The PDK used here is IHP SG13G2 with a modified .lib file: the timing, capacitance and power values were changed, while the .lef, .gds and wire RC files are unchanged. All results below are for the modified .lib, and differ from what the original PDK gives.

`src/rtl/opcode_sequencer_if.sv`:
```
// Program-load, control and breadboard-facing signals of the opcode sequencer.
interface opcode_sequencer_if #(
  parameter int AW = 4
);
  logic          LoadEn;
  logic [AW-1:0] LoadAddr;
  logic [20:0]   LoadData;
  logic          Start;
  logic          Abort;
  logic [1:0]    Error;
  logic [15:0]   InputA;
  logic [3:0]    OpCode;
  logic [AW-1:0] PC;
  logic          Busy;
  logic          Done;
  logic          Fault;
  logic [1:0]    FaultCode;
  logic [AW-1:0] FaultPC;

  modport master (
    output LoadEn, LoadAddr, LoadData, Start, Abort, Error,
    input  InputA, OpCode, PC, Busy, Done, Fault, FaultCode, FaultPC
  );

  modport slave (
    input  LoadEn, LoadAddr, LoadData, Start, Abort, Error,
    output InputA, OpCode, PC, Busy, Done, Fault, FaultCode, FaultPC
  );
endinterface

```
`src/rtl/opcode_sequencer.sv`:
```
// Stores a short {Last, OpCode, operand} program and issues one word per
// clock to the accumulator breadboard, halting on its first error.
// Outside RUN the outputs are held at NOP so the accumulator is untouched.
module opcode_sequencer #(
  parameter int DEPTH = 16,
  parameter int AW    = 4
) (
  input  logic              Clk,
  input  logic              Reset,
  opcode_sequencer_if.slave bus
);
  typedef enum logic [1:0] {IDLE, RUN, DONE, FAULT} state_t;

  state_t        state_q, state_d;
  logic [3:0]    op_q, op_d;
  logic [15:0]   a_q, a_d;
  logic [AW-1:0] pc_q, pc_d;
  logic [1:0]    fc_q, fc_d;
  logic [AW-1:0] fpc_q, fpc_d;

  logic [20:0]   mem [DEPTH];
  logic [20:0]   cur_word, nxt_word;
  logic [AW-1:0] pc_inc;

  assign pc_inc   = pc_q + AW'(1);
  assign cur_word = mem[pc_q];
  assign nxt_word = mem[pc_inc];

  // Program memory: loads only when no program is executing; never reset.
  always_ff @(posedge Clk) begin
    if (bus.LoadEn && state_q != RUN)
      mem[bus.LoadAddr] <= bus.LoadData;
  end

  // State and output registers.
  always_ff @(posedge Clk) begin
    if (Reset) begin
      state_q <= IDLE;
      op_q    <= '0;
      a_q     <= '0;
      pc_q    <= '0;
      fc_q    <= '0;
      fpc_q   <= '0;
    end else begin
      state_q <= state_d;
      op_q    <= op_d;
      a_q     <= a_d;
      pc_q    <= pc_d;
      fc_q    <= fc_d;
      fpc_q   <= fpc_d;
    end
  end

  // Next state / next presented word; Abort > Error > end-of-program > advance.
  always_comb begin
    state_d = state_q;
    op_d    = op_q;
    a_d     = a_q;
    pc_d    = pc_q;
    fc_d    = fc_q;
    fpc_d   = fpc_q;
    case (state_q)
      RUN: begin
        if (bus.Abort) begin
          state_d = IDLE;
          op_d    = '0;
          a_d     = '0;
        end else if (bus.Error != 2'b00) begin
          state_d = FAULT;
          fc_d    = bus.Error;
          fpc_d   = pc_q;
          op_d    = '0;
          a_d     = '0;
        end else if (cur_word[20] || pc_q == AW'(DEPTH - 1)) begin
          // No wrap: a program without Last ends after DEPTH words.
          state_d = DONE;
          op_d    = '0;
          a_d     = '0;
        end else begin
          pc_d = pc_inc;
          op_d = nxt_word[19:16];
          a_d  = nxt_word[15:0];
        end
      end
      default: begin
        // Load takes priority over Start in the same cycle.
        if (bus.Start && !bus.LoadEn) begin
          state_d = RUN;
          pc_d    = '0;
          op_d    = mem[0][19:16];
          a_d     = mem[0][15:0];
          fc_d    = '0;
          fpc_d   = '0;
        end
      end
    endcase
  end

  assign bus.OpCode    = op_q;
  assign bus.InputA    = a_q;
  assign bus.PC        = pc_q;
  assign bus.Busy      = (state_q == RUN);
  assign bus.Done      = (state_q == DONE);
  assign bus.Fault     = (state_q == FAULT);
  assign bus.FaultCode = fc_q;
  assign bus.FaultPC   = fpc_q;
endmodule

```
`src/flat_wrapper.sv`:
```
// flat-port wrapper written by rule: the top's interface ports become plain ports
module opcode_sequencer_flat 
#(
  parameter int DEPTH = 16,
  parameter int AW    = 4
)
  (Clk, Reset, bus_LoadEn, bus_LoadAddr, bus_LoadData, bus_Start, bus_Abort, bus_Error, bus_InputA, bus_OpCode, bus_PC, bus_Busy, bus_Done, bus_Fault, bus_FaultCode, bus_FaultPC);
  opcode_sequencer_if #(.AW(AW)) bus_i ();
  input  logic Clk;
  input  logic Reset;
  input wire logic [$bits(bus_i.LoadEn)-1:0] bus_LoadEn;
  input wire logic [$bits(bus_i.LoadAddr)-1:0] bus_LoadAddr;
  input wire logic [$bits(bus_i.LoadData)-1:0] bus_LoadData;
  input wire logic [$bits(bus_i.Start)-1:0] bus_Start;
  input wire logic [$bits(bus_i.Abort)-1:0] bus_Abort;
  input wire logic [$bits(bus_i.Error)-1:0] bus_Error;
  output wire logic [$bits(bus_i.InputA)-1:0] bus_InputA;
  output wire logic [$bits(bus_i.OpCode)-1:0] bus_OpCode;
  output wire logic [$bits(bus_i.PC)-1:0] bus_PC;
  output wire logic [$bits(bus_i.Busy)-1:0] bus_Busy;
  output wire logic [$bits(bus_i.Done)-1:0] bus_Done;
  output wire logic [$bits(bus_i.Fault)-1:0] bus_Fault;
  output wire logic [$bits(bus_i.FaultCode)-1:0] bus_FaultCode;
  output wire logic [$bits(bus_i.FaultPC)-1:0] bus_FaultPC;
  assign bus_i.LoadEn = bus_LoadEn;
  assign bus_i.LoadAddr = bus_LoadAddr;
  assign bus_i.LoadData = bus_LoadData;
  assign bus_i.Start = bus_Start;
  assign bus_i.Abort = bus_Abort;
  assign bus_i.Error = bus_Error;
  assign bus_InputA = bus_i.InputA;
  assign bus_OpCode = bus_i.OpCode;
  assign bus_PC = bus_i.PC;
  assign bus_Busy = bus_i.Busy;
  assign bus_Done = bus_i.Done;
  assign bus_Fault = bus_i.Fault;
  assign bus_FaultCode = bus_i.FaultCode;
  assign bus_FaultPC = bus_i.FaultPC;
  opcode_sequencer #(.DEPTH(DEPTH), .AW(AW)) u_core (.Clk(Clk), .Reset(Reset), .bus(bus_i));
endmodule
```
`config.mk`:
```
export PLATFORM = ihp-sg13g2
export DESIGN_NAME = opcode_sequencer_flat
export DESIGN_NICKNAME = d
export VERILOG_FILES = /design/src/rtl/opcode_sequencer_if.sv /design/src/rtl/opcode_sequencer.sv /design/src/flat_wrapper.sv
export SDC_FILE = /design/constraint.sdc
export NUM_CORES = 1
export LEC_CHECK = 0
export BUFFER_PORTS_ARGS = -buffer_cell sg13g2_buf_2
export CAP_MARGIN = 20
export CORE_UTILIZATION = 53
export DETAILED_ROUTE_END_ITERATION = 12
export HOLD_SLACK_MARGIN = 0.1
export LIB_FILES = /design/modified/sg13g2_stdcell_typ_1p20V_25C.lib
export PLACE_DENSITY = 0.75
export SYNTH_ARGS = -nofsm -noshare
export SYNTH_HDL_FRONTEND = slang
export SYNTH_SLANG_ARGS = --single-unit
```
`constraint.sdc`:
```
create_clock -name Clk -period 2.7 [get_ports Clk]
set_input_delay 0.54 -clock Clk [delete_from_list [all_inputs] [get_ports Clk]]
set_output_delay 0.54 -clock Clk [all_outputs]
set_load 0.03 [all_outputs]
```
`ihp-sg13g2_excerpts/config.mk`:
```
# Excerpt of ihp-sg13g2/config.mk
# The design's config.mk overrides what is set with ?=.
export DONT_USE_CELLS += \
sg13g2_lgcp_1 \
sg13g2_sighold \
sg13g2_slgcp_1 \
sg13g2_dfrbp_2
export IO_PLACER_V ?= Metal2
export IO_PLACER_H ?= Metal3
export MIN_ROUTING_LAYER    ?= Metal2
export MAX_ROUTING_LAYER    ?= Metal5
```
`ihp-sg13g2_excerpts/tech.lef`:
```
# Excerpt of ihp-sg13g2/lef/sg13g2_tech.lef
LAYER Metal1
  TYPE ROUTING ;
  DIRECTION HORIZONTAL ;
  PITCH 0.42 ;
  WIDTH 0.16 ;
END Metal1
LAYER Metal2
  TYPE ROUTING ;
  DIRECTION VERTICAL ;
  PITCH 0.48 ;
  WIDTH 0.20 ;
END Metal2
LAYER Metal3
  TYPE ROUTING ;
  DIRECTION HORIZONTAL ;
  PITCH 0.42 ;
  WIDTH 0.20 ;
END Metal3
LAYER Metal4
  TYPE ROUTING ;
  DIRECTION VERTICAL ;
  PITCH 0.48 ;
  WIDTH 0.20 ;
END Metal4
LAYER Metal5
  TYPE ROUTING ;
  DIRECTION HORIZONTAL ;
  PITCH 0.42 ;
  WIDTH 0.20 ;
END Metal5
# Excerpt of ihp-sg13g2/lef/sg13g2_stdcell.lef
SITE CoreSite
  CLASS CORE ;
  SIZE 0.48 BY 3.78 ;
END CoreSite
```
`ihp-sg13g2_excerpts/setRC.tcl`:
```
# Excerpt of ihp-sg13g2/setRC.tcl
# kohm/um and pF/um, for estimates until the routed wires are extracted.
set_layer_rc -layer Metal2 -resistance 2.53519E-03 -capacitance 1.69121E-04
set_layer_rc -layer Metal3 -resistance 1.54329E-03 -capacitance 1.82832E-04
set_layer_rc -layer Metal4 -resistance 6.31424E-04 -capacitance 1.66454E-04
set_layer_rc -layer Metal5 -resistance 6.84051E-04 -capacitance 8.57431E-05
set_wire_rc -signal -resistance 2.07259E-03 -capacitance 1.73072E-04
set_wire_rc -clock -resistance 2.48603E-03 -capacitance 1.44812E-04
```
`ihp-sg13g2_excerpts/modified/cells.lib`:
```
/* Modified .lib (not the original IHP SG13G2 values) */
/* An excerpt, not the whole library; the values are the modified ones that the flow read. It holds,
   for a selection of cell families, the type with the most instances after synthesis (run 1). Some
   cells of the worst setup path after layout (run 1) are included. Some of that path's arcs have
   their delay table, with only the index points near the path's slews and loads. Where several
   tables fit an arc's edges, the slowest sets its delay; tables that set no delay on this path are
   left out. The other tables are samples, cut to their first index points. Other cells, attributes
   and tables are omitted. */
/* /design/modified/sg13g2_stdcell_typ_1p20V_25C.lib (modified) */
library (sg13g2_stdcell_typ_1p20V_25C) {
  delay_model : table_lookup;
  capacitive_load_unit (1,pf);
  leakage_power_unit : "1pW";
  time_unit : "1ns";
  voltage_unit : "1V";
  nom_voltage : 1.2;
  power_lut_template (POWER_7x7ds1) {
    variable_1 : input_transition_time;
    variable_2 : total_output_net_capacitance;
  }
  lu_table_template (TIMING_DELAY_7x7ds1) {
    variable_1 : input_net_transition;
    variable_2 : total_output_net_capacitance;
  }
  power_lut_template (passive_POWER_7x1ds1) {
    variable_1 : input_transition_time;
  }
  cell (sg13g2_a221oi_1) {
    area : 14.5152;
    cell_leakage_power : 220.998;
    pin (Y) {
      direction : "output";
      function : "!((A1*A2)+(B1*B2)+C1)";
      timing () {
        related_pin : "A1";
        timing_sense : negative_unate;
        timing_type : combinational;
        cell_rise (TIMING_DELAY_7x7ds1) {
          index_1 ("0.0186, 0.0966");
          index_2 ("0.001, 0.0234, 0.039");
          values ( \
            "0.19329, 0.556304, 0.805307", \
            "0.244598, 0.611418, 0.861041" \
          );
        }
      }
      internal_power () {
        related_pin : "C1";
        rise_power (POWER_7x7ds1) {
          index_1 ("0.0186, 0.0966, 0.174");
          index_2 ("0.001, 0.0234");
          values ( \
            "0.00565316, 0.00612715", \
            "0.00543582, 0.00576463", \
            "0.00563999, 0.00577214" \
          );
        }
      }
    }
    pin (A1) {
      direction : "input";
      capacitance : 0.00347086;
    }
    pin (A2) {
      direction : "input";
      capacitance : 0.00351289;
    }
    pin (B1) {
      direction : "input";
      capacitance : 0.0034217;
    }
    pin (B2) {
      direction : "input";
      capacitance : 0.00353409;
    }
    pin (C1) {
      direction : "input";
      capacitance : 0.0033414;
    }
  }
  cell (sg13g2_and2_1) {
    area : 9.072;
    cell_leakage_power : 224.304;
    pin (X) {
      direction : "output";
      function : "(A*B)";
      timing () {
        related_pin : "A";
        timing_sense : positive_unate;
        timing_type : combinational;
        cell_rise (TIMING_DELAY_7x7ds1) {
          index_1 ("0.0186, 0.0966, 0.174");
          index_2 ("0.001, 0.0234, 0.039");
          values ( \
            "0.0981203, 0.199921, 0.264602", \
            "0.145761, 0.249003, 0.313571", \
            "0.177024, 0.281489, 0.346391" \
          );
        }
      }
    }
    pin (A) {
      direction : "input";
      capacitance : 0.00320363;
    }
    pin (B) {
      direction : "input";
      capacitance : 0.00319551;
    }
  }
  cell (sg13g2_buf_1) {
    area : 7.2576;
    cell_leakage_power : 186.436;
    pin (X) {
      direction : "output";
      function : "A";
    }
    pin (A) {
      direction : "input";
      capacitance : 0.00330455;
    }
  }
  cell (sg13g2_buf_2) {
    area : 9.072;
    pin (X) {
      direction : "output";
      function : "A";
      timing () {
        related_pin : "A";
        timing_sense : positive_unate;
        timing_type : combinational;
        cell_rise (TIMING_DELAY_7x7ds1) {
          index_1 ("0.0966, 0.174, 0.3294, 0.6408");
          index_2 ("0.078, 0.1296");
          values ( \
            "0.198018, 0.266324", \
            "0.222502, 0.290893", \
            "0.259149, 0.327141", \
            "0.31385, 0.381162" \
          );
        }
      }
    }
    pin (A) {
      direction : "input";
      capacitance : 0.00382412;
    }
  }
  cell (sg13g2_dfrbpq_1) {
    area : 48.9888;
    cell_leakage_power : 959.77;
    pin (Q) {
      direction : "output";
      function : "IQ";
      timing () {
        related_pin : "CLK";
        timing_sense : non_unate;
        timing_type : rising_edge;
        cell_rise (TIMING_DELAY_7x7ds1) {
          index_1 ("0.0186, 0.0966, 0.174");
          index_2 ("0.001, 0.0234, 0.039");
          values ( \
            "0.198516, 0.281376, 0.336387", \
            "0.246231, 0.329822, 0.38498", \
            "0.278831, 0.362268, 0.417412" \
          );
        }
      }
    }
    pin (CLK) {
      direction : "input";
      capacitance : 0.00362828;
      internal_power () {
        rise_power (passive_POWER_7x1ds1) {
          index_1 ("0.0186, 0.0966");
          values ( \
            "0.0151341, 0.0146049" \
          );
        }
      }
    }
    pin (D) {
      direction : "input";
      capacitance : 0.0018597;
    }
    pin (RESET_B) {
      direction : "input";
      capacitance : 0.00666352;
    }
    ff (IQ,IQN) {
      clear : "RESET_B'";
      clocked_on : "CLK";
      next_state : "D";
    }
  }
  cell (sg13g2_inv_1) {
    area : 5.4432;
    cell_leakage_power : 171.369;
    pin (Y) {
      direction : "output";
      function : "!(A)";
      timing () {
        related_pin : "A";
        timing_sense : negative_unate;
        timing_type : combinational;
        cell_rise (TIMING_DELAY_7x7ds1) {
          index_1 ("0.0186, 0.0966, 0.174");
          index_2 ("0.001, 0.0234, 0.039");
          values ( \
            "0.0359882, 0.14857, 0.22424", \
            "0.0697084, 0.222913, 0.301598", \
            "0.0865538, 0.281803, 0.369665" \
          );
        }
      }
    }
    pin (A) {
      direction : "input";
      capacitance : 0.00326889;
    }
  }
  cell (sg13g2_mux2_1) {
    area : 18.144;
    cell_leakage_power : 576.433;
    pin (X) {
      direction : "output";
      function : "(!S*A0)+(S*A1)";
      timing () {
        related_pin : "S";
        timing_sense : negative_unate;
        timing_type : combinational;
        when : "(A0 * !A1)";
        cell_fall (TIMING_DELAY_7x7ds1) {
          index_1 ("0.174, 0.3294, 0.6408");
          index_2 ("0.001, 0.0234");
          values ( \
            "0.287966, 0.386138", \
            "0.333435, 0.431747", \
            "0.399941, 0.498289" \
          );
        }
      }
      internal_power () {
        related_pin : "S";
        rise_power (POWER_7x7ds1) {
          index_1 ("0.0186, 0.0966");
          index_2 ("0.001, 0.0234");
          values ( \
            "0.0147951, 0.0154155", \
            "0.0146463, 0.0152352" \
          );
        }
      }
    }
    pin (A0) {
      direction : "input";
      capacitance : 0.00378155;
    }
    pin (A1) {
      direction : "input";
      capacitance : 0.00392307;
    }
    pin (S) {
      direction : "input";
      capacitance : 0.00686842;
    }
  }
  cell (sg13g2_nand2b_1) {
    area : 9.072;
    pin (Y) {
      direction : "output";
      function : "!(!A_N*B)";
      timing () {
        related_pin : "A_N";
        timing_sense : positive_unate;
        timing_type : combinational;
        cell_rise (TIMING_DELAY_7x7ds1) {
          index_1 ("0.0966, 0.174");
          index_2 ("0.001, 0.0234, 0.039");
          values ( \
            "0.102529, 0.181782, 0.234232", \
            "0.12777, 0.207748, 0.260114" \
          );
        }
      }
    }
    pin (A_N) {
      direction : "input";
      capacitance : 0.00255609;
    }
    pin (B) {
      direction : "input";
      capacitance : 0.00344892;
    }
  }
  cell (sg13g2_nand3_1) {
    area : 9.072;
    cell_leakage_power : 127.29;
    pin (Y) {
      direction : "output";
      function : "!(A*B*C)";
    }
    pin (A) {
      direction : "input";
      capacitance : 0.00328294;
    }
    pin (B) {
      direction : "input";
      capacitance : 0.00343082;
    }
    pin (C) {
      direction : "input";
      capacitance : 0.00339625;
    }
  }
  cell (sg13g2_nand4_1) {
    area : 10.8864;
    pin (Y) {
      direction : "output";
      function : "!(A*B*C*D)";
      timing () {
        related_pin : "D";
        timing_sense : negative_unate;
        timing_type : combinational;
        cell_fall (TIMING_DELAY_7x7ds1) {
          index_1 ("0.0966, 0.174, 0.3294, 0.6408");
          index_2 ("0.001, 0.0234");
          values ( \
            "0.130553, 0.347982", \
            "0.1518, 0.376123", \
            "0.182988, 0.424818", \
            "0.225161, 0.506852" \
          );
        }
      }
    }
    pin (A) {
      direction : "input";
      capacitance : 0.00327297;
    }
    pin (B) {
      direction : "input";
      capacitance : 0.00343179;
    }
    pin (C) {
      direction : "input";
      capacitance : 0.00345314;
    }
    pin (D) {
      direction : "input";
      capacitance : 0.00341925;
    }
  }
  cell (sg13g2_nor2_1) {
    area : 7.2576;
    pin (Y) {
      direction : "output";
      function : "!(A+B)";
      timing () {
        related_pin : "B";
        timing_sense : negative_unate;
        timing_type : combinational;
        cell_rise (TIMING_DELAY_7x7ds1) {
          index_1 ("0.174, 0.3294");
          index_2 ("0.001, 0.0234, 0.039");
          values ( \
            "0.117319, 0.392505, 0.544362", \
            "0.145311, 0.489478, 0.657035" \
          );
        }
      }
    }
    pin (A) {
      direction : "input";
      capacitance : 0.00301027;
    }
    pin (B) {
      direction : "input";
      capacitance : 0.00288987;
    }
  }
  cell (sg13g2_nor2b_1) {
    area : 9.072;
    cell_leakage_power : 190.177;
    pin (Y) {
      direction : "output";
      function : "!(A+!B_N)";
    }
    pin (A) {
      direction : "input";
      capacitance : 0.00289425;
    }
    pin (B_N) {
      direction : "input";
      capacitance : 0.00224327;
    }
  }
  cell (sg13g2_o21ai_1) {
    area : 9.072;
    cell_leakage_power : 272.276;
    pin (Y) {
      direction : "output";
      function : "!((A1+A2)*B1)";
      timing () {
        related_pin : "A1";
        timing_sense : negative_unate;
        timing_type : combinational;
        cell_rise (TIMING_DELAY_7x7ds1) {
          index_1 ("0.0186, 0.0966");
          index_2 ("0.001, 0.0234, 0.039");
          values ( \
            "0.0935781, 0.313078, 0.463378", \
            "0.133488, 0.358445, 0.509141" \
          );
        }
      }
    }
    pin (A1) {
      direction : "input";
      capacitance : 0.00360756;
    }
    pin (A2) {
      direction : "input";
      capacitance : 0.00357444;
    }
    pin (B1) {
      direction : "input";
      capacitance : 0.0034343;
    }
  }
  cell (sg13g2_or3_1) {
    area : 12.7008;
    cell_leakage_power : 193.858;
    pin (X) {
      direction : "output";
      function : "(A+B+C)";
      timing () {
        related_pin : "A";
        timing_sense : positive_unate;
        timing_type : combinational;
        cell_rise (TIMING_DELAY_7x7ds1) {
          index_1 ("0.0186, 0.0966, 0.174");
          index_2 ("0.001, 0.0234");
          values ( \
            "0.0884423, 0.18111", \
            "0.144456, 0.237663", \
            "0.182537, 0.277241" \
          );
        }
      }
    }
    pin (A) {
      direction : "input";
      capacitance : 0.00329467;
    }
    pin (B) {
      direction : "input";
      capacitance : 0.00321009;
    }
    pin (C) {
      direction : "input";
      capacitance : 0.00305191;
    }
  }
  cell (sg13g2_tiehi) {
    area : 7.2576;
    cell_leakage_power : 92.3251;
    pin (L_HI) {
      direction : "output";
      function : "1";
    }
  }
  cell (sg13g2_xnor2_1) {
    area : 14.5152;
    cell_leakage_power : 533.662;
    pin (Y) {
      direction : "output";
      function : "!(A^B)";
      timing () {
        related_pin : "A";
        timing_sense : non_unate;
        timing_type : combinational;
        cell_rise (TIMING_DELAY_7x7ds1) {
          index_1 ("0.0186, 0.0966, 0.174");
          index_2 ("0.001, 0.0234, 0.039");
          values ( \
            "0.0533082, 0.182687, 0.27082", \
            "0.080299, 0.214211, 0.302701", \
            "0.0970663, 0.24144, 0.330694" \
          );
        }
      }
    }
    pin (A) {
      direction : "input";
      capacitance : 0.00567801;
    }
    pin (B) {
      direction : "input";
      capacitance : 0.00513919;
    }
  }
}
```
The following results are with the modified .lib, not the original.
---- Yosys cells after proc, flatten, opt, wreduce, memory -nomap -nowiden ----
Memories as Yosys holds them, arrays and structs flattened. A register that Yosys moved wholly into a read port is not among the register bits.
Cells that the tools add are included.
W data, S select, Z words.
word-level totals
  register bits after elaboration ......... 32
  RAM bits ................................ 336
  input bits .............................. 32
  output and inout bits ................... 33
  logic and storage cells ................. 58
  memories kept ........................... 1
memory list
  name        words  bits a word  rd ports  clocked after memory_dff  write ports  line                    source
  u_core.mem  16     21           3         1                         1            opcode_sequencer.sv:21  logic [20:0] mem [DEPTH];
operators by class
  add/subtract/negate cells ............... 1
  eq/ne operators ......................... 10
  mux-type cells .......................... 31
  reductions and logical operators ........ 9
operator list
  cell                   number
  $mux W16               5
  $mux W4                15
  $mux W2                9
  $ne A2 B2 Y1 const B   3
  $add A4 B1 Y4 const B  1
  $eq A2 B2 Y1 const B   2
  $eq A4 B4 Y1 const B   1
  $ne A2 B1 Y1 const B   2
  $ne A4 B2 Y1 const B   1
  $reduce_and A4 Y1      1
  $reduce_bool A2 Y1     2
  $reduce_and A3 Y1      1
  $eq A2 B1 Y1 const B   1
  $logic_and A1 B1 Y1    2
  $mux W1                2
  $reduce_and A2 Y1      1
  $logic_not A1 Y1       1
  $logic_or A1 B1 Y1     1

---- Logic depth before layout (Yosys ltp) ----
Gate-level depths: netlist (run 1).
  depth in word-level cells ............... 8
  gate-level depth with buffers ........... 9
  depth with buffers taken out ............ 6

---- Least setup slack after synthesis (run 1) ----
OpenSTA, ideal clock, no wires.
  path type ............................... register -> register
  start ................................... register u_core.pc_q[1], in the netlist u_core.bus.PC[1]
  end ..................................... register u_core.a_q[10], in the netlist u_core.bus.InputA[10]
  setup time .............................. 210 ps
  arrival ................................. 1880 ps
  data required time ...................... 2490 ps
  path slack .............................. 610 ps
  cell stages (with the launch flop) ...... 10
  path buffers ............................ 4
  clock period less this slack ............ 2090 ps
  cells stage by stage .................... dfrbpq_1 -> buf_4 -> buf_8 -> nand2_1 -> xnor2_1 -> buf_1 -> buf_4 -> mux4_1 -> or3_1 -> a221oi_1
between the ends
  longest elaborated chain between the ends .. 6
  elaborated cells between the ends (all ways) .. 8
  those cells by class .................... add/sub: 1; eq/ne: 1; mux: 4; reduce/logical: 1; memory: 1
RTL lines
  element                                                line                                            source
  from (decl)                                            opcode_sequencer.sv:17                          logic [AW-1:0] pc_q, pc_d;
  from (signal assigned)                                 opcode_sequencer.sv:48                          pc_q <= pc_d;
  $add A4 B1 Y4 or $eq A4 B4 Y1 (tied branches)          opcode_sequencer.sv:25, opcode_sequencer.sv:74
  $mem_v2 Z16 W21 or $logic_or A1 B1 Y1 (tied branches)  n/a
  $mux W16 *                                             opcode_sequencer.sv:74                          end else if (cur_word[20] || pc_q == AW'(DEPTH - 1)) begin
  $mux W16 *                                             opcode_sequencer.sv:68                          end else if (bus.Error != 2'b00) begin
  $mux W16 *                                             opcode_sequencer.sv:64                          if (bus.Abort) begin
  $mux W16 *                                             opcode_sequencer.sv:62                          case (state_q)
  to (signal assigned)                                   opcode_sequencer.sv:40                          a_q <= '0;
  to (signal assigned)                                   opcode_sequencer.sv:47                          a_q <= a_d;
  to (decl)                                              opcode_sequencer.sv:16                          logic [15:0] a_q, a_d;
Mark *: on every way between the ends. The rest lies on a longest branch, timed or not.
A chain may end at the register's enable or synchronous reset.

---- Worst setup path after layout (run 1) ----
  start ................................... register u_core.state_q[1]
  end ..................................... memory u_core.mem[13][1]
between the ends
  longest elaborated chain between the ends .. 4
RTL lines
  element                        line                    source
  from (decl)                    opcode_sequencer.sv:14  state_t state_q, state_d;
  from (signal assigned)         opcode_sequencer.sv:45  state_q <= state_d;
  $ne A2 B1 Y1                   opcode_sequencer.sv:31  if (bus.LoadEn && state_q != RUN)
  $logic_and A1 B1 Y1            opcode_sequencer.sv:31
  $mux W1                        opcode_sequencer.sv:31
  $mux W1 (not written as such)  opcode_sequencer.sv:32  mem[bus.LoadAddr] <= bus.LoadData;
  to (decl)                      opcode_sequencer.sv:21
No other way between the ends.

---- Use of the excerpt's cells after synthesis (run 1) ----
instances and area
  cell type         number  area (um^2)
  dfrbpq_1          372     18223.8
  mux2_1            356     6459.3
  buf_1             73      529.8
  inv_1             71      386.5
  a221oi_1          38      551.6
  buf_2             38      344.7
  o21ai_1           29      263.1
  nor2b_1           21      190.5
  or3_1             18      228.6
  nor2_1            16      116.1
  nand3_1           13      117.9
  nand2b_1          9       81.6
  nand4_1           5       54.4
  and2_1            3       27.2
  xnor2_1           1       14.5
  tiehi             1       7.3
  other types (18)  152     4135.0
  total             1216    31732.0

---- Slew, load and delay along the final worst setup path (run 1) ----
Extracted parasitics: loads include the wires, and delays are computed at the effective capacitance, not at the whole load.
start of the path
  path type ............................... register -> register
  launch clock arrival .................... 0.3499 ns
arcs
  cell type  pins      edges         input wire delay (ns)  input slew (ns)  fanout  output load (pF)  cell delay (ns)
  dfrbpq_1   CLK -> Q  rise -> rise  0.0000                 0.0268           4       0.0176            0.2648
  nand2b_1   A_N -> Y  rise -> rise  0.0001                 0.1004           5       0.0316            0.2106
  buf_1      A -> X    rise -> rise  0.0005                 0.1714           8       0.0647            0.2689
  nand4_1    D -> Y    rise -> fall  0.0007                 0.2542           4       0.0204            0.3694
  nor2_1     B -> Y    fall -> rise  0.0003                 0.3116           2       0.0188            0.4090
  buf_2      A -> X    rise -> rise  0.0001                 0.3563           8       0.0872            0.2734
  buf_2      A -> X    rise -> rise  0.0035                 0.1747           7       0.0962            0.2417
  mux2_1     S -> X    rise -> fall  0.0084                 0.1926           1       0.0044            0.3082
end of the path
  arrival ................................. 2.7096 ns
  data required time ...................... 2.8907 ns
  path slack .............................. 0.1811 ns

The following results are with the modified .lib, not the original.
==> results.cfg, run 1 <==
[synthesis]
synth_cells = 1216
synth.cell_area_sq_um = 31730
synth_seq_area_share_pct = 57.43
synthDistinctLibCells = 34
ys_warn_count = 1
synth_area_per_cell_sq_um = 26.10
ys_seq_elements = 372

[hold_path]
hold_path_depth = 1
min_from = u_core.mem[4][14]
min_path_type = flop to flop
hold_path_end = u_core.mem[4][14]

[worst_setup_path]
rrSetupSlack_ns = 0.18
cp-start-kind = flop
cp_top_family = simple AND/OR/NAND/NOR gates
path_buf_inv = 3
path_cells = nand2b_1, buf_1, nand4_1, nor2_1, buf_2, buf_2, mux2_1
crit_start = u_core.state_q[1]
cpMostUsedCell = buf_2
cp.arrival_ns = 2.71
cp_max_fo = 8
critPathKind = flop to flop
timing.rr.start = u_core.state_q[1]
timing.critical_path.slowest_stage_cell = nor2_1
r2r_cells = 7
r2r-end = u_core.mem[13][1]
cp.required_ns = 2.89
cp.depth = 7
slowest_delay_ns = 0.41
cp-end-kind = flop

[clock_network]
ctsHoldBuffers = 0
htreeDepth = 3
clk_latency_ns = 0.36
clock_path_buffers = 3
numCtsBuffers = 56
clock_sinks = 372
cts_tree = done
clk_pin_slew_ns = 0.03
cts_root_buf = buf_8

[grt]
grt_pass1_vias = 11352
grt_util_all_layers_pct = 10.08
grt_max_degree = 9
grt_pass1_wl_mm = 89.71
grt-ovfl-total = 0
antenna_found_initial = 0

[run_status]
outcome = finished, final reports clean

[power_and_ir_drop]
power_frac_clock_pct = 31.1
p_int_uw = 19290
pwr-share-seq_pct = 58.7
switching_power_uw = 3219
swShare_pct = 14.30
power_leakage_uw = 2.733
p_total_uw = 22510
ir_drop_mv = 13.75
powerDensity_nw_per_um2 = 598.5
p_comb_share_pct = 10.2

[timing]
fin_skew_ns = 0.007284
setup_violations = 0
fmaxAchievable_mhz = 397.0
worst_slew_margin_rel_pct = 67.51
worst-slew-pin-transition_ns = 0.8146
finalHoldViolations = 0
drv_fanout = 0
fin_ws_ns = 0.1811
grt_setup_unrepaired = false
timing.final.crit_share_pct = 93.29
hold_ws_ns = 0.4426
period_minus_slack_ns = 2.519
final.setup.tns_ns = 0
maxSlewViolCount = 0

[die]
floorplan.initialDensity_pct = 53.69
fp.dieW_um = 279.7
dieArea_sq_um = 78220
die_h_um = 279.7
coreArea_sq_um = 59110
taps = 0
core.rowCount = 64
pin_count = 65

[drt]
drt_pre_antenna_iters = 4
routed_wl_mm = 60.67
drtAntennaViolNets = 0
drtIter0Drc = 646
viasPerCell = 6.141
wire_per_inst_um = 34.55
drc_errors = 0
vias = 10783

[placement]
dp_hpwl_mm = 45.43
place_congestion = 0.4566
io_buffers = 64
dp_cells = 1698
pre_cts_ws_ns = 0.1886

[flow_run]
drv_cap = 0

[layout]
nFillCells = 2640
antenna_cells = 0
fin_cells = 1756
drive_gt1_share_pct = 10.25
nets = 1788
synthToLayoutAreaGrowth_pct = 18.52
-- power groups by stage --
stage	clock, uW	sequential, uW	combinational [uW]
2_1_floorplan	0	13100	1940
3_3_place_gp	0	13300	2220
3_5_place_dp	0	13300	2260
4_1_cts	7020	13200	2280
5_1_grt	7200	13300	2430
6_report	7010	13200	2290
-- cell usage after synthesis --
master / count / share of area [%]
mux2_1: 356 / 20
mux4_1: 86 / 10
nor2_1: 16 / 0.37
xnor2_1: 1 / 0.046
nand2b_1: 9 / 0.26
nand3_1: 13 / 0.37
nor4_1: 1 / 0.034
tiehi: 1 / 0.023
and3_2: 1 / 0.040
or2_1: 1 / 0.029
a22oi_1: 1 / 0.034
and2_1: 3 / 0.086
nand4_1: 5 / 0.17
xor2_1: 1 / 0.046
and4_1: 1 / 0.046
nand2_1: 11 / 0.25
nand3b_1: 5 / 0.20
nor2b_1: 21 / 0.60
or4_1: 2 / 0.091
a21o_1: 1 / 0.040
nor3_1: 3 / 0.086
buf_1: 73 / 1.7
nor3_2: 5 / 0.26
buf_2: 38 / 1.1
o21ai_1: 29 / 0.83
or3_1: 18 / 0.72
a221oi_1: 38 / 1.7
dfrbpq_1: 372 / 57
buf_8: 8 / 0.59
inv_2: 1 / 0.023
buf_4: 12 / 0.55
inv_1: 71 / 1.2
a21oi_1: 11 / 0.31
nor4_2: 1 / 0.069
-- worst reg2reg max path: cells and delay by family, from the launching register on --
family	cells	stage delay [ns]
simple gates	3	0.99
buf+inv	3	0.79
mux	1	0.32
flops	1	0.26
-- cell families after synthesis --
kind of cell | count (synthesis) | share of synthesized area (%)
compound gates | 80 | 2.956
xor+xnor | 2 | 0.09149
mux | 442 | 30.68
buf+inv | 203 | 5.140
simple gates | 116 | 3.677
flops | 372 | 57.43
other cells | 1 | 0.02287
-- what timing repair did --
| action | 4_1_cts | 5_1_grt |
|---|---|---|
| setup endpoints to repair | 0 | 1 |
| gates resized for setup | 0 | 1 |
| setup buffers | 0 | 0 |
-- how the worst max path moves through the flow --
| stage | slack, ns | endpoint |
|---|---|---|
| finish | 0.18 | u_core.mem[13][1] |
| global route | 0.04 | u_core.bus.InputA[6] |
| detailed placement | 0.19 | u_core.bus.OpCode[0] |
| global placement | 0.21 | u_core.mem[15][15] |
| CTS | 0.16 | u_core.bus.OpCode[0] |
| floorplan | 0.61 | u_core.bus.InputA[10] |
-- stage by stage --
step / cell area [sq um] / utilization [%]
after floorplan: 34420 / -
after global placement: 35210 / 59.57
after detailed placement: 35210 / 59.57
after CTS: 37610 / 63.63
after global routing: 37610 / 63.63
final: 37610 / 63.63
-- layout make-up --
class	instances	area, sq um	area share, %
Sequential cell	372	18220	48.46
Multi-Input combinational cell	640	11870	31.56
Tie cell	372	2700	7.179
Clock buffer	57	2390	6.354
Timing Repair Buffer	242	2021	5.374
Inverter	72	393.7	1.047
Clock inverter	1	10.89	0.02895
-- layer usage --
layer	up-vias	track usage, %	routed length [um]
Metal4	3	0.2088	1903
Metal3	218	17.06	28520
Metal5	-	0	24
Metal2	5059	23.65	30230
Metal1	5503	-	-
-- layout by cell type, fill, tap and decap left out, types with 5 or more instances in the layout --
master | netlist | final
dfrbpq_1 | 372 | 372
tiehi | 1 | 372
mux2_1 | 356 | 356
buf_1 | 73 | 128
buf_2 | 38 | 105
mux4_1 | 86 | 86
inv_1 | 71 | 71
buf_16 | 0 | 48
a221oi_1 | 38 | 38
o21ai_1 | 29 | 29
nor2b_1 | 21 | 21
or3_1 | 18 | 18
nor2_1 | 16 | 16
nand3_1 | 13 | 13
nand2_1 | 11 | 11
a21oi_1 | 11 | 11
buf_8 | 8 | 10
nand2b_1 | 9 | 9
buf_4 | 12 | 8
nor3_2 | 5 | 5
nand4_1 | 5 | 5
nand3b_1 | 5 | 5
-- sequential cells by signal, summed over array words and instances (netlist names), named ones only --
register / count
u_core.state_q: 2
u_core.mem: 336
u_core.bus.FaultPC: 4
u_core.bus.FaultCode: 2
u_core.bus.OpCode: 4
u_core.bus.PC: 4
u_core.bus.InputA: 16
Note: power is estimated with default switching activity, not from simulation.
==> run 2: changes to the inputs <==
ABC_AREA = 1   (was default)
GPL_TIMING_DRIVEN = 0   (was default)
PLACE_DENSITY = 0.74   (was 0.75)
The following results are with the modified .lib, not the original.
==> run 2 against run 1 <==
  * Final cell count is 61% higher
  * Global-route usage is 2.8 points higher
  * Final area is 11% higher
  * Clock power is 0.9% higher
  * Combinational power is 17% lower
  * Total power is 3.5% lower
  * Worst setup slack worse by 0.010 ns
  * Via count is 50% higher
  * Hold slack worse by 0.061 ns
  * Sequential share of layout area is 4.6 points lower
  * Sequential cell count stayed put
  * Largest cell class unchanged
  * Largest power group unchanged
==> results.cfg, run 2 <==
[synthesis]
ys_seq_elements = 372
synth.cell_area_sq_um = 34860
ys_top_cells_by_count = 626 x nand2_1, 490 x o21ai_1, 372 x dfrbpq_1
synth.area.top_cells = dfrbpq_1 52%, nand2_1 13%, o21ai_1 13%
yosysMostFrequentCell = nand2_1
synth_cells = 2193
synthDistinctLibCells = 29
ys.flop_type = dfrbpq_1
synth_top_area_cell = dfrbpq_1
synth_seq_area_share_pct = 52.28
synth_area_per_cell_sq_um = 15.90
ys_warn_count = 1
yosysTopAreaCellShare_pct = 52.28

[layout]
antenna_cells = 0
synthToLayoutAreaGrowth_pct = 19.34
final_cell_mix = 626 x nand2_1, 490 x o21ai_1, 372 x tiehi
final_common_cell = nand2_1
largest-register = u_core.mem
largest_reg_flops = 336
drive_gt1_share_pct = 14.60
nets = 2860
fin_area_sq_um = 41600

[flow_run]
drv_cap = 0

[timing]
setup_violations = 0
fmaxAchievable_mhz = 395.4
final.setup.tns_ns = 0
timing.final.crit_share_pct = 93.67
worst-slew-pin-transition_ns = 0.4481
grt_setup_unrepaired = false
maxSlewViolCount = 0
hold_ws_ns = 0.3819
drv_fanout = 0
fin_skew_ns = 0.009019
finalHoldViolations = 0
worst_slew_margin_rel_pct = 82.13
period_minus_slack_ns = 2.529

[worst_setup_path]
cp.required_ns = 2.90
cp-start-kind = flop
cp.arrival_ns = 2.73
slowest_delay_ns = 0.33
cp-end-kind = flop
timing.critical_path.slowest_stage_cell = nor3_2
critPathKind = flop to flop
cpMostUsedCell = nand2_2
cp_top_family = simple AND/OR/NAND/NOR gates
path_buf_inv = 9
cp_max_fo = 8
path_cells = buf_8, nand2_2, buf_8, inv_8, buf_2, nand2_2, nor2_1, nor3_2, nand3_1, buf_4, inv_16, buf_8, buf_2, nand2_2, nand2b_2, nand2_2, inv_1

[power_and_ir_drop]
power_frac_clock_pct = 32.6
p_total_uw = 21720
powerDensity_nw_per_um2 = 522.1
switching_power_uw = 3536
p_comb_share_pct = 8.7
swShare_pct = 16.28
power_leakage_uw = 2.838
pwr-share-seq_pct = 58.8
p_int_uw = 18180
ir_drop_mv = 9.685

[run_status]
outcome = finished, final reports clean

[placement]
placed_cell_area_sq_um = 39160
place_congestion = 0.4616
io_buffers = 64
dp_hpwl_mm = 66.80

[die]
dieArea_sq_um = 84950
floorplan.initialDensity_pct = 53.80
pin_count = 65
coreArea_sq_um = 64790
die_h_um = 291.5
fp.dieW_um = 291.5
taps = 0
core.rowCount = 67

[drt]
drc_errors = 0
wire_per_inst_um = 29.80
drtAntennaViolNets = 0
drtIter0Drc = 1057
vias = 16137
routed_wl_mm = 84.26
viasPerCell = 5.706
drt_pre_antenna_iters = 5

[grt]
grt_pass1_wl_mm = 122.5
grt_pass1_vias = 15891
use_metal3_pct = 21.32
grt.metal4_usage_pct = 1.387
grt_max_degree = 9
grt-busiest-layer = Metal2
metal2_usage_pct = 29.54
grt_util_all_layers_pct = 12.87
antenna_found_initial = 0
grt-ovfl-total = 0

[clock_network]
clock_sinks = 372
clk_latency_ns = 0.36
cts_tree = done
numCtsBuffers = 56
clock_path_buffers = 3
cts_root_buf = buf_8
ctsHoldBuffers = 0
clk_pin_slew_ns = 0.03
htreeDepth = 3

[hold_path]
min_path_type = flop to flop
run 2: cell type report:
class,count,area [sq um]
Sequential cell,372,18230
Inverter,244,1421
Tie cell,372,2700
Clock buffer,57,2390
Fill cell,3330,23190
Buffer,166,3233
Timing Repair Buffer,206,1644
Multi-Input combinational cell,1410,11980
Clock inverter,1,10.89
run 2: worst paths after layout:
| check | start | end | slack (ns) | depth (start not counted) |
|---|---|---|---|---|
| setup reg to reg | u_core.bus.PC[1] | u_core.bus.InputA[8] | 0.17 | 17 |
| setup / recovery | u_core.bus.PC[1] | u_core.bus.InputA[8] | 0.17 | 17 |
| hold reg to reg | u_core.mem[8][4] | u_core.mem[8][4] | 0.38 | 2 |
| hold / removal | u_core.mem[8][4] | u_core.mem[8][4] | 0.38 | 2 |
run 2: kinds of logic (layout without fill, tap and decap cells):
logic type | count (synthesis) | after routing | share of synthesized area [%]
compound gates | 492 | 492 | 12.83
buf+inv | 410 | 674 | 13.35
simple gates | 916 | 916 | 21.44
xor+xnor | 2 | 2 | 0.08328
other cells | 1 | 372 | 0.02082
flops | 372 | 372 | 52.28
run 2: worst register-to-register path: cells and delay by family (launching register included):
family / cells / stage delay, ns
buffers and inverters: 9 / 1.00
flip-flops: 1 / 0.28
AND/OR/NAND/NOR: 8 / 1.08
run 2: stage by stage:
| step | cells | utilization [%] | setup slack [ns] |
|---|---|---|---|
| final | 2828 | 64.20 | 0.1708 |
| after global routing | 2828 | 64.20 | 0.005195 |
| after global placement | 2628 | 58.85 | 0.4824 |
| after CTS | 2828 | 64.16 | 0.01333 |
| after floorplan | 2564 | - | 0.9452 |
| after detailed placement | 2770 | 60.44 | -0.2604 |
run 2: timing repair:
item,CTS,global route
setup buffers,0,0
pin swaps,0,2
gates resized for setup,4,12
endpoints found under the setup margin,15,18
run 2: power groups by stage:
stage	clock network, uW	logic, uW	registers [uW]
2_1_floorplan	0	1380	12700
5_1_grt	7260	2090	12800
3_5_place_dp	0	1840	12800
4_1_cts	7050	1860	12800
6_report	7070	1890	12800
3_3_place_gp	0	1740	12800
run 2: metal layers:
| layer | up-vias | wire (um) | part of all wire (%) |
|---|---|---|---|
| Metal5 | - | 515 | 0.61 |
| Metal4 | 28 | 6433 | 7.6 |
| Metal3 | 633 | 37990 | 45 |
| Metal2 | 7332 | 39330 | 47 |
| Metal1 | 8144 | - | - |
==> run 3: changes to the inputs <==
MAX_ROUTING_LAYER = Metal4   (was default)
The following results are with the modified .lib, not the original.
==> run 3 against run 2 <==
  * Clock skew rose by 0.0015 ns
  * Clock power is essentially flat
  * Total power barely moved
  * Sequential power is essentially flat
  * Clock-buffer cell count unchanged
  * Core utilization barely moved
  * Highest routed layer is now Metal4
==> results.cfg, run 3 (same netlist as run 2, synthesis figures left out) <==
[placement]
dp_hpwl_mm = 66.80
place_congestion = 0.5667
placed_cell_area_sq_um = 39160
io_buffers = 64

[power_and_ir_drop]
power_leakage_uw = 2.838
powerDensity_nw_per_um2 = 522.3
ir_drop_mv = 9.718

[timing]
grt_setup_unrepaired = false
maxSlewViolCount = 0
final.setup.tns_ns = 0
period_minus_slack_ns = 2.469
fin_skew_ns = 0.01051
timing.final.crit_share_pct = 91.45
setup_violations = 0
hold_ws_ns = 0.3811
worst-slew-pin-transition_ns = 0.4269
finalHoldViolations = 0
fmaxAchievable_mhz = 405.0
worst_slew_margin_rel_pct = 82.97
drv_fanout = 0

[worst_setup_path]
cp_max_fo = 8
critPathKind = flop to flop
cp.arrival_ns = 2.67
timing.critical_path.slowest_stage_cell = nor3_2
cp-end-kind = flop
cp.required_ns = 2.90
slowest_delay_ns = 0.30
path_cells = buf_8, nand2_2, buf_8, inv_8, buf_2, nand2_2, nor2_1, nor3_2, nand3_1, buf_4, inv_16, buf_8, buf_2, nand2_2, nand2b_2, nand2_2, inv_1
cp-start-kind = flop
cp_top_family = simple AND/OR/NAND/NOR gates
cpMostUsedCell = nand2_2
path_buf_inv = 9

[die]
coreArea_sq_um = 64790
dieArea_sq_um = 84950
die_h_um = 291.5
pin_count = 65
fp.dieW_um = 291.5
core.rowCount = 67
taps = 0
floorplan.initialDensity_pct = 53.80

[layout]
largest_reg_flops = 336
final_common_cell = nand2_1
nets = 2860
drive_gt1_share_pct = 14.71
final_cell_mix = 626 x nand2_1, 490 x o21ai_1, 372 x tiehi
antenna_cells = 0
fin_area_sq_um = 41610
synthToLayoutAreaGrowth_pct = 19.36
largest-register = u_core.mem
nFillCells = 3328

[drt]
drc_errors = 0
wire_per_inst_um = 29.81
metal2_length_mm = 39.68
drt_pre_antenna_iters = 5
routed_wl_mm = 84.30
wl_metal4_mm = 6.032
wl_metal3_mm = 38.59
drtAntennaViolNets = 0
viasPerCell = 5.707
vias = 16138
drtIter0Drc = 1060

[run_status]
outcome = finished, final reports clean

[clock_network]
cts_tree = done
clk_latency_ns = 0.36
cts_root_buf = buf_8
clock_sinks = 372
htreeDepth = 3
numCtsBuffers = 56
clock_path_buffers = 3
clk_pin_slew_ns = 0.03

[grt]
grt_util_all_layers_pct = 17.77
grt_pass1_wl_mm = 122.8
grt_pass1_vias = 16001
grt_max_degree = 9
grt-ovfl-total = 0
antenna_found_initial = 0

[flow_run]
drv_cap = 0

[hold_path]
min_path_type = flop to flop
==> run 3: layout make-up <==
cell class	instances	area (sq um)	area share [%]
Timing Repair Buffer	206	1649	3.964
Buffer	166	3233	7.771
Tie cell	372	2700	6.489
Clock buffer	57	2390	5.743
Sequential cell	372	18230	43.81
Inverter	244	1421	3.415
Multi-Input combinational cell	1410	11980	28.79
Clock inverter	1	10.89	0.02617
==> run 3: worst min-delay path, cell delays in order, from the launching register on <==
cell and delay (ns):
dfrbpq_1 0.22, nand2_1 0.05, o21ai_1 0.06
==> run 3: report_power, final <==
part           switching, uW  internal, uW  total, uW
clock                   2030          5040       7070
sequential               439         12300      12800
combinational           1080           814       1890
total                   3550         18200      21700
==> run 3: path summary, 6_finish.rpt <==
| check | start | end | slack (ns) | depth (start not counted) |
|---|---|---|---|---|
| worst min-delay path | u_core.mem[8][4] | u_core.mem[8][4] | 0.38 | 2 |
| worst max-delay path | u_core.bus.PC[1] | u_core.bus.InputA[11] | 0.23 | 17 |
| worst max register to register | u_core.bus.PC[1] | u_core.bus.InputA[11] | 0.23 | 17 |
| worst min register to register | u_core.mem[8][4] | u_core.mem[8][4] | 0.38 | 2 |
==> run 3: per-layer routing <==
layer / share of wire (%) / GRT usage [%]
Metal4: 7.2 / 1.377
Metal5: 0 / -
Metal3: 46 / 21.44
Metal2: 47 / 29.53
==> run 3: stage by stage <==
stage | power (uW) | util (%) | cells | setup slack (ns)
6_report | 21730 | 64.21 | 2828 | 0.2309
5_1_grt | 22180 | 64.21 | 2828 | 0.02459
4_1_cts | 21670 | 64.16 | 2828 | 0.01333
3_5_place_dp | 14680 | 60.44 | 2770 | -0.2604
3_3_place_gp | 14540 | 58.85 | 2628 | 0.4824
2_1_floorplan | 14120 | - | 2564 | 0.9452
==> run 3: repair_timing <==
action | in CTS | in global routing
resized for setup | 4 | 15
endpoints found under the setup margin | 15 | 18
pin swaps | 0 | 2
setup buffers | 0 | 0
hold buffers | 0 | 0
endpoints found under the hold margin | 0 | 0
